### src/rtl/tff_count_pkg.sv
// Shared helpers for the toggle-cell mod-N counter: direction constants and the next-state rule.
// TFF_COUNT_CTRL_SAT_EN selects saturation at the range limits instead of wrap-around.
package tff_count_pkg;

  localparam logic DIR_UP   = 1'b1;
  localparam logic DIR_DOWN = 1'b0;

  function automatic int unsigned next_count(input int unsigned count,
                                             input logic        up,
                                             input int unsigned modulus);
    int unsigned r;
    if (up == DIR_UP) begin
      if (count >= modulus - 1) begin
`ifdef TFF_COUNT_CTRL_SAT_EN
        r = count;
`else
        r = 0;
`endif
      end else begin
        r = count + 1;
      end
    end else begin
      if (count == 0) begin
`ifdef TFF_COUNT_CTRL_SAT_EN
        r = 0;
`else
        r = modulus - 1;
`endif
      end else begin
        r = count - 1;
      end
    end
    return r;
  endfunction

endpackage

### src/rtl/tff_cell.sv
// Single toggle flip-flop with synchronous active-low reset; one bit of the counter state.
module tff_cell (
  input  logic clk,
  input  logic rst_n,
  input  logic t,
  output logic q
);

  logic q_q;
  logic q_d;

  always_comb begin
    q_d = q_q ^ t;
  end

  always_ff @(posedge clk) begin
    if (!rst_n) q_q <= 1'b0;
    else        q_q <= q_d;
  end

  assign q = q_q;

endmodule

### src/rtl/tff_count_ctrl.sv
// Mod-N up/down counter built from toggle cells; exports the per-bit toggle vector and terminal count.
// Define TFF_COUNT_CTRL_SAT_EN to saturate at the range limits instead of wrapping.
module tff_count_ctrl
  import tff_count_pkg::*;
#(
  parameter int          WIDTH   = 4,
  parameter int unsigned MODULUS = 10
) (
  input  logic             clk,
  input  logic             rst_n,
  input  logic             en,
  input  logic             up,
  input  logic             load,
  input  logic [WIDTH-1:0] load_val,
  output logic [WIDTH-1:0] count,
  output logic [WIDTH-1:0] t_out,
  output logic             tc,
  output logic             wrap
);

  localparam logic [WIDTH-1:0] MAX_C = WIDTH'(MODULUS - 1);

  logic [WIDTH-1:0] count_q;
  logic [WIDTH-1:0] next_val;
  logic [WIDTH-1:0] t_vec;
  logic             tc_c;
  logic             wrap_d;
  logic             wrap_q;

  function automatic logic [WIDTH-1:0] clamp_load(input logic [WIDTH-1:0] v);
    if (32'(v) < MODULUS) return v;
    else                  return MAX_C;
  endfunction

  // The toggle vector is derived from the desired next value, so the cell bank
  // (and any external mirror bank) lands exactly on next_val at the edge.
  always_comb begin
    next_val = count_q;
    tc_c     = 1'b0;
    if (!rst_n) begin
      next_val = count_q;
    end else if (load) begin
      next_val = clamp_load(load_val);
    end else if (en) begin
      next_val = WIDTH'(next_count(32'(count_q), up, MODULUS));
      tc_c     = (count_q == ((up == DIR_UP) ? MAX_C : '0));
    end
    t_vec = rst_n ? (count_q ^ next_val) : '0;
  end

  always_comb begin
`ifdef TFF_COUNT_CTRL_SAT_EN
    wrap_d = 1'b0;
`else
    wrap_d = tc_c;
`endif
  end

  always_ff @(posedge clk) begin
    if (!rst_n) wrap_q <= 1'b0;
    else        wrap_q <= wrap_d;
  end

  for (genvar i = 0; i < WIDTH; i++) begin : g_cell
    tff_cell u_cell (
      .clk   (clk),
      .rst_n (rst_n),
      .t     (t_vec[i]),
      .q     (count_q[i])
    );
  end

  assign count = count_q;
  assign t_out = t_vec;
  assign tc    = tc_c;
  assign wrap  = wrap_q;

endmodule

### config.mk
export PLATFORM = asap7
export DESIGN_NAME = tff_count_ctrl
export DESIGN_NICKNAME = d
export VERILOG_FILES = /design/src/rtl/tff_count_pkg.sv /design/src/rtl/tff_cell.sv /design/src/rtl/tff_count_ctrl.sv
export SDC_FILE = /design/constraint.sdc
export NUM_CORES = 1
export LEC_CHECK = 0
export BUFFER_PORTS_ARGS = -buffer_cell BUFx2_ASAP7_75t_R
export CORE_MARGIN = 0.75
export CORE_UTILIZATION = 54
export CORNER = BC
export DETAILED_ROUTE_END_ITERATION = 10
export GPL_TIMING_DRIVEN = 0
export MAX_ROUTING_LAYER = M5
export PLACE_DENSITY = 0.79
export SLEW_MARGIN = 10
export SYNTH_ARGS = -nofsm -noshare
export SYNTH_HDL_FRONTEND = slang
export SYNTH_SLANG_ARGS = --single-unit
### constraint.sdc
# times in ps, capacitances in fF
create_clock -name clk -period 270 [get_ports clk]
set_clock_uncertainty 20 [all_clocks]
set_input_delay 27 -clock clk [delete_from_list [all_inputs] [get_ports clk]]
set_output_delay 27 -clock clk [all_outputs]
set_load 2 [all_outputs]
==> impl_metrics.toml, run 1 <==
[route]
ant_nets = 0
wl_m3_um = 109
routed_wl_um = 208
drt_iter0_markers = 6
wl_m2_um = 76
routedWlPerCell_um = 1.351
post_drt_via_cell_ratio = 6.019
wl_m4_um = 14
drc = 0
drt_pass1_iterations = 2
vias = 927

[cts]
clk_transition_reported_paths_ps = 10
cts-root-buf = "BUFx2"
clock-sinks = 5
tritoncts = "built"
clk_path_buf_depth = 2
postCtsHoldBufs = 0
worstSkewPairLatency_ps = 27
cts_buffers = 3
htree_levels = 1

[run]
drv_cap = 0

[timing]
max_freq_ghz = 3.775
max_slew.worst_pin.slew_ps = 35.90
timing_hold_violations_final = 0
period_share_pct = 98.10
max-slew-margin-rel_pct = 88.78
report.final.slew_viol_count = 0
setup_viol = 0
rsz0062_at_grt = "no"
fin_setup_tns_ps = 0
min_period_ps = 264.9

[yosys]
ys_top_cells_by_area = "DFFHQNx1, OA21x2, OA31x2"
netlist.area_leader.share_pct = 13.04
netlist_instances = 99
syn_nets = 108
ys_ff_latch = 5
yosysWarnings = 1
mappedNetlistArea_sq_um = 11.18
synth_top_area_cell = "DFFHQNx1"
synth.avg_cell_area_sq_um = 0.1130
seq_area_frac_synth_pct = 13.04
yosys.cell_types.count = 32

[finish]
area_delta_synth_final_pct = 24.12
multi_input_area_sq_um = 7.465
finish.utilization_pct = 70.83
regArea_sq_um = 1.487
final_cell_mix = "BUFx2, INVx1, OA21x2"
layout_commonest_cell = "BUFx2"
drive_gt1_share_pct = 58.20
fillCellCount = 128
nets = 132
diodes = 0

[floorplanning]
die-area_sq_um = 36.60
die_w_um = 6.050
num_rows = 16
ios = 19
start_util_pct = 57.07
core_sq_um = 19.60
die_y_um = 6.050

[grt]
grt_pass1_vias = 888
grt_max_degree = 11
gr-total-overflow = 0
grt_pass1_wl_um = 344
grt_use_total_pct = 9.788

[critical_path]
cp_max_fo = 6
start_kind = "flop"
r2r_slack_ps = 79
cp.required_ps = 223
crit_arrival_ps = 218
critPathCaptureType = "primary output"
crit_type = "flop to primary output"

[worst_hold_path]
worstHoldPathType = "input port to flop"

[place]
dp_hpwl_um = 162.7
gp_congestion = 0.5259
io_buffers = 17

[status]
status = "complete, no violations"

[power_and_ir_drop]
power_density_nw_per_um2 = 9412
ir_drop_mv = 5.200
p_leak_nw = 8.984
==> metrics by stage <==
step | total power, mW | setup slack [ps] | hold WS, ps | area, sq um | cells
2_1_floorplan | 0.08616 | 47.75 | 23.29 | 11.18 | 99
3_3_place_gp | 0.09692 | 29.29 | 29.67 | 13.36 | 148
3_5_place_dp | 0.09739 | 28.40 | 29.65 | 13.36 | 148
4_1_cts | 0.1289 | 2.979 | 0.8168 | 13.66 | 152
5_1_grt | 0.1347 | 0.1185 | 0.7715 | 13.88 | 154
6_report | 0.1306 | 5.118 | 0.9612 | 13.88 | 154
==> logic make-up after synthesis <==
logic type	after synthesis	synth area share, %
xor gates and xnor gates	2	2.868
buffers and inverters	28	20.21
AOI/OAI and AO/OA	29	33.38
and+or+nand+nor	35	30.51
DFF	5	13.04
==> synth_stat cells <==
master / number
AND2x2: 4
AND3x1: 4
AND4x1: 2
AND4x2: 3
AND5x1: 3
AO21x1: 5
AOI211x1: 2
AOI21x1: 2
AOI221x1: 2
AOI22x1: 1
BUFx2: 8
BUFx3: 1
BUFx4f: 1
BUFx6f: 4
BUFx8: 2
DFFHQNx1: 5
INVx1: 11
INVx2: 1
NAND2x1: 4
NAND2x2: 1
NOR2x1: 6
OA211x2: 2
OA21x2: 9
OA31x2: 3
OAI21x1: 3
OR2x2: 2
OR2x4: 1
OR3x1: 3
OR3x2: 1
OR5x2: 1
XNOR2x2: 1
XOR2x2: 1
==> report_power, final <==
group          total (mW)  internal [mW]  leakage, nW  switching [mW]
logic              0.0655         0.0346         7.92          0.0308
registers          0.0333         0.0305        0.889         0.00279
clock network      0.0319         0.0194        0.174          0.0125
==> routing by layer <==
| layer | vias to the layer above | track usage (%) | part of all wire (%) |
|---|---|---|---|
| M4 | 13 | 3.016 | 6.7 |
| M7 | - | - | 0 |
| M5 | 0 | 1.253 | 2.9 |
| M1 | 385 | - | - |
| M6 | 0 | - | 0 |
| M2 | 483 | 14.84 | 37 |
| M3 | 46 | 16.99 | 52 |
==> area by class of cell <==
cell class / count / area share, %
Tap cell: 32 / 6.723
Multi-Input combinational cell: 66 / 53.78
Inverter: 12 / 3.887
Sequential cell: 5 / 10.71
Clock buffer: 4 / 2.101
Timing Repair Buffer: 19 / 10.19
Buffer: 16 / 12.61
==> path summary, 6_finish.rpt <==
| kind | to | cells past startpoint | from |
|---|---|---|---|
| worst max-delay path | t_out[1] | 8 | g_cell[3].u_cell.q$_SDFF_PN0_ |
| worst max register to register | g_cell[2].u_cell.q$_SDFF_PN0_ | 6 | g_cell[2].u_cell.q$_SDFF_PN0_ |
| worst min-delay path | wrap$_SDFF_PN0_ | 2 | en |
| worst min register to register | g_cell[2].u_cell.q$_SDFF_PN0_ | 3 | g_cell[2].u_cell.q$_SDFF_PN0_ |
==> registers in the layout, indices dropped and copies added (netlist names) <==
name and count:
wrap 1, g_cell.u_cell.q 4
==> critical path, stage by stage (launching register included) <==
cell and delay, ps:
DFFHQNx2 49, BUFx6f 19, NAND2x2 6, AND5x1 19, OR5x2 40, AND3x1 14
OA21x2 16, BUFx2 12, BUFx2 14
==> repair_timing <==
item                       4_1_cts  5_1_grt
setup endpoints to repair        1        2
gates resized for setup          1        2
pin swaps                        0        0
setup buffers                    0        2
Power figures use the tool's default switching activity.
==> run 2, diff against run 1 <==
ABC_AREA = 1   (was not set)
ABC_CLOCK_PERIOD_IN_PS = 270   (was not set)
CORE_UTILIZATION = 55   (was 54)
CTS_BUF_LIST = BUFx4_ASAP7_75t_R   (was not set)
PLACE_DENSITY = 0.82   (was 0.79)
==> impl_metrics.toml, run 2 <==
[cts]
clock-sinks = 5
clk_transition_reported_paths_ps = 9
cts_buffers = 3
clk_path_buf_depth = 2
worstSkewPairLatency_ps = 34
tritoncts = "built"
htree_levels = 1
cts-root-buf = "BUFx4"

[finish]
area_delta_synth_final_pct = 29.14
stdcell_area_sq_um = 12.41
fillCellCount = 104
nets = 123
drive_gt1_share_pct = 51.33
diodes = 0
finish.utilization_pct = 73.68
layout_commonest_cell = "BUFx2"
final_cell_mix = "BUFx2, NAND2x1, OAI21x1"
largest_register_ffs = 4

[yosys]
seq_area_frac_synth_pct = 15.17
synth_comb_area_leader = "simple AND/OR/NAND/NOR gates"
synth_compound_area_share_pct = 28.22
yosys.cell_types.count = 21
yosysWarnings = 1
async_flop_share_pct = 0
mappedNetlistArea_sq_um = 9.608
syn_nets = 100
synth_xor_area_share_pct = 3.338
yosys.area_share.adder_pct = 0
netlist.area_leader.share_pct = 15.17
synth_top_area_cell = "DFFHQNx1"
synth.avg_cell_area_sq_um = 0.1056
netlist_instances = 91
ys_top_cells_by_area = "DFFHQNx1, OAI21x1, NAND2x1"
synth_common_cells = "NAND2x1, BUFx2, OAI21x1"
synthFlopType = "DFFHQNx1"
post-synth-top-count-cell = "NAND2x1"
synthSimpleGateAreaFrac_pct = 35.05
ys_ff_latch = 5

[grt]
grt_pass1_vias = 739
gr-total-overflow = 0
grt_use_total_pct = 9.855
grt_pass1_wl_um = 281
grt_max_degree = 10

[critical_path]
r2r_slack_ps = 88
reg2reg_to = "g_cell[1].u_cell.q$_SDFF_PN0_"
cp-endpoint = "t_out[2]"
cp_max_fo = 4
critPathMaxStageDelay_ps = 51
critPathCaptureType = "primary output"
crit_arrival_ps = 220
regToRegStartpoint = "g_cell[0].u_cell.q$_SDFF_PN0_"
crit_path_start = "g_cell[0].u_cell.q$_SDFF_PN0_"
crit_type = "flop to primary output"
path_cells = "NAND2x2 -> BUFx6f -> OA21x2 -> AOI21x1 -> AOI21x1 -> OR4x1 -> NAND2x1 -> BUFx2 -> BUFx2"
slowest_stage = "DFFHQNx2"
rr_worst_depth = 7
start_kind = "flop"
cp.required_ps = 223

[timing]
max_slew.worst_pin.slew_ps = 37.71
period_share_pct = 98.72
max-slew-margin-rel_pct = 88.22
setup_viol = 0
timing_hold_violations_final = 0
min_period_ps = 266.5
report.final.slew_viol_count = 0
max_freq_ghz = 3.752
fin_setup_tns_ps = 0
rsz0062_at_grt = "yes"

[route]
routed_wl_um = 175
drt_pass1_iterations = 1
post_drt_via_cell_ratio = 5.594
routedWlPerCell_um = 1.224
drt_iter0_markers = 0
vias = 800
ant_nets = 0
wl_m3_um = 92
wl_m2_um = 64
wl_m4_um = 8
drc = 0

[place]
io_buffers = 14
dp_hpwl_um = 137.7
gp_congestion = 0.5123
post_dp_cell_area_sq_um = 11.50

[floorplanning]
core_sq_um = 16.84
num_rows = 15
die-area_sq_um = 32.25
die_y_um = 5.679
ios = 19
start_util_pct = 57.05
die_w_um = 5.679

[status]
status = "complete, no violations"

[power_and_ir_drop]
p_leak_nw = 7.897
power_uw = 139.7
power_density_nw_per_um2 = 11260
ir_drop_mv = 3.105

[worst_hold_path]
worstHoldPathType = "input port to flop"

[run]
drv_cap = 0
==> run 2: kinds of logic (layout without fill, tap and decap cells) <==
logic type	after synthesis	count (layout)
and+or+nand+nor	33	33
buffers and inverters	26	48
AOI/OAI and AO/OA	25	25
DFF	5	5
xor gates and xnor gates	2	2
==> run 2: worst min-delay path by stage <==
stage	cells past startpoint	endpoint	slack (ps)	from
after floorplan	2	g_cell[2].u_cell.q$_SDFF_PN0_	26	rst_n
after global placement	2	g_cell[2].u_cell.q$_SDFF_PN0_	28	rst_n
after detailed placement	2	g_cell[2].u_cell.q$_SDFF_PN0_	28	rst_n
after CTS	3	g_cell[2].u_cell.q$_SDFF_PN0_	4	rst_n
after global routing	3	g_cell[2].u_cell.q$_SDFF_PN0_	4	rst_n
final	3	g_cell[2].u_cell.q$_SDFF_PN0_	5	rst_n
==> run 2: power breakdown <==
group	total (mW)	switching, mW	internal, mW
registers	0.0331	0.00247	0.0306
logic	0.0595	0.0312	0.0283
clock network	0.0472	0.0122	0.0350
total	0.140	0.0458	0.0939
==> run 2: critical path: cells and delay by family, from the launching register on <==
kind / cells / cell delay, ps
flip-flops: 1 / 51
buffers and inverters: 3 / 43
AND/OR/NAND/NOR: 3 / 47
AO/OA/AOI/OAI: 3 / 43
==> run 2: layout make-up <==
class | count | area, sq um | share of cell area [%]
Sequential cell | 5 | 1.502 | 12.10
Multi-Input combinational cell | 60 | 6.401 | 51.59
Inverter | 13 | 0.6998 | 5.640
Clock buffer | 4 | 0.4082 | 3.290
Timing Repair Buffer | 20 | 1.618 | 13.04
Tap cell | 30 | 0.8748 | 7.051
Buffer | 11 | 0.9040 | 7.286
==> run 2: layer usage <==
metal,part of all wire [%],up-vias,global-route usage [%]
M5,5.7,0,4.532
M4,4.6,14,1.744
M3,53,35,16.63
M6,0,0,-
M2,37,423,13.68
M7,0,-,-
M1,-,328,-
==> run 2: what timing repair did <==
action                                  4_1_cts  5_1_grt
endpoints found under the hold margin         3        0
hold buffers                                  1        0
pin swaps                                     1       12
resized for setup                             3        2
endpoints found under the setup margin        3        3
setup buffers                                 2        3
==> run 2: through the flow <==
step                hold WS [ps]  worst slack (ps)  std cells
floorplan                  25.71             47.63         91
CTS                        4.192             1.144        142
global route               4.467            -2.717        143
finish                     4.682             3.469        143
global placement           27.70             28.67        135
detailed placement         27.86             26.47        135
==> run 3, diff against run 2 <==
ABC_CLOCK_PERIOD_IN_PS = 310   (was 270)
CORE_UTILIZATION = 59   (was 55)
PLACE_DENSITY = 0.87   (was 0.82)
clock period = 310 ps   (was 270 ps; I/O delays follow)
==> impl_metrics.toml, run 3 (synthesized netlist as in run 2, its figures left out) <==
[critical_path]
rr_worst_depth = 7
r2r_slack_ps = 123
regToRegStartpoint = "g_cell[1].u_cell.q$_SDFF_PN0_"
cp.required_ps = 259
critPathCaptureType = "primary output"
crit_type = "flop to primary output"
start_kind = "flop"
crit_arrival_ps = 234
reg2reg_to = "g_cell[3].u_cell.q$_SDFF_PN0_"
cp_max_fo = 5

[status]
status = "complete, no violations"

[timing]
report.final.slew_viol_count = 0
min_period_ps = 284.8
timing_hold_violations_final = 0
max-slew-margin-rel_pct = 83.76
max_freq_ghz = 3.512
rsz0062_at_grt = "no"
fin_setup_tns_ps = 0
max_slew.worst_pin.slew_ps = 51.96
period_share_pct = 91.86
setup_viol = 0

[cts]
tritoncts = "built"
clk_transition_reported_paths_ps = 9
clock-sinks = 5
clk_path_buf_depth = 2
postCtsHoldBufs = 1
cts-root-buf = "BUFx4"
cts_resized = 0
htree_levels = 1
worstSkewPairLatency_ps = 34
cts_setup_buffers = 0
cts_buffers = 3

[grt]
grt_pass1_wl_um = 293
gr-total-overflow = 0
grt_max_degree = 10
grt_pass1_vias = 797
grt_use_total_pct = 10.28

[finish]
layout.cells.non_filler = 138
final_cell_mix = "BUFx2, NAND2x1, OAI21x1"
diodes = 0
largest_register_ffs = 4
fillCellCount = 91
drive_gt1_share_pct = 47.27
area_delta_synth_final_pct = 24.13
nets = 120
layout_commonest_cell = "BUFx2"

[route]
drc = 0
wl_m3_um = 92
wl_m4_um = 8
routedWlPerCell_um = 1.239
post_drt_via_cell_ratio = 5.442
routed_wl_um = 171
wl_m2_um = 62
drt_iter0_markers = 2
drt_pass1_iterations = 3
vias = 751
ant_nets = 0

[power_and_ir_drop]
ir_drop_mv = 3.232
power_density_nw_per_um2 = 9928
power_uw = 118.4
p_leak_nw = 7.345

[run]
drv_cap = 0

[floorplanning]
num_rows = 14
die_y_um = 5.535
core_sq_um = 15.10
start_util_pct = 63.61
die-area_sq_um = 30.64
ios = 19
die_w_um = 5.535

[worst_hold_path]
whs_endpoint = "g_cell[2].u_cell.q$_SDFF_PN0_"
min_from = "rst_n"
hold_path_depth = 3
worstHoldPathType = "input port to flop"

[place]
io_buffers = 14
gp_congestion = 0.5348
dp_hpwl_um = 146.3
dp.cells = 133
==> run 3: cell count changes in the layout (fill, tap and decap cells not counted) <==
cell	before	now
BUFx2	21	25
BUFx3	8	2
BUFx6f	2	1
DFFHQNx1	2	5
DFFHQNx2	3	0
==> run 3: final cells by class <==
cell class | count | area, sq um | area share [%]
multi-input combinational | 60 | 6.401 | 53.67
sequential | 5 | 1.458 | 12.22
timing repair buffer | 15 | 1.094 | 9.169
buffer | 13 | 1.050 | 8.802
tap | 28 | 0.8165 | 6.846
inverter | 13 | 0.6998 | 5.868
clock buffer | 4 | 0.4082 | 3.423
==> run 3: stage by stage <==
| step | area (sq um) | util, % | setup WS (ps) | hold slack (ps) |
|---|---|---|---|---|
| 6_report | 11.93 | 78.96 | 25.22 | 8.069 |
| 3_3_place_gp | 11.45 | 75.77 | 65.14 | 31.46 |
| 2_1_floorplan | 9.608 | - | 83.63 | 29.71 |
| 5_1_grt | 11.93 | 78.96 | 17.19 | 8.908 |
| 4_1_cts | 11.93 | 78.96 | 24.89 | 7.810 |
| 3_5_place_dp | 11.45 | 75.77 | 61.47 | 31.63 |
==> run 3: power by group <==
part	switching, mW	internal (mW)
logic	0.0261	0.0219
registers	0.00263	0.0263
clock network	0.0110	0.0305
total	0.0397	0.0787
==> run 3: metal layers <==
metal / track usage (%) / vias to the layer above / share of wire (%)
M3: 17.54 / 28 / 54
M6: - / 0 / 0
M7: - / - / 0
M2: 14.47 / 390 / 36
M1: - / 322 / -
M5: 4.025 / 0 / 4.1
M4: 2.080 / 11 / 4.7
==> run 3: worst max path at each step <==
stage	from	endpoint	cells after the start	slack, ps
5_1_grt	g_cell[1].u_cell.q$_SDFF_PN0_	t_out[3]	10	17
2_1_floorplan	g_cell[1].u_cell.q$_SDFF_PN0_	t_out[3]	9	84
4_1_cts	g_cell[1].u_cell.q$_SDFF_PN0_	t_out[3]	10	25
3_3_place_gp	g_cell[1].u_cell.q$_SDFF_PN0_	t_out[3]	10	65
3_5_place_dp	g_cell[1].u_cell.q$_SDFF_PN0_	t_out[3]	10	61
6_report	g_cell[1].u_cell.q$_SDFF_PN0_	t_out[3]	10	25
==> run 3: worst max-delay path: stages, from the launching register on <==
cell and delay (ps):
DFFHQNx1 55, NAND2x2 24, OAI21x1 20, NAND2x1 14, OAI21x1 8, OAI21x1 11
NAND2x1 12, AND2x2 20, NOR2x2 7, BUFx2 13, BUFx2 14
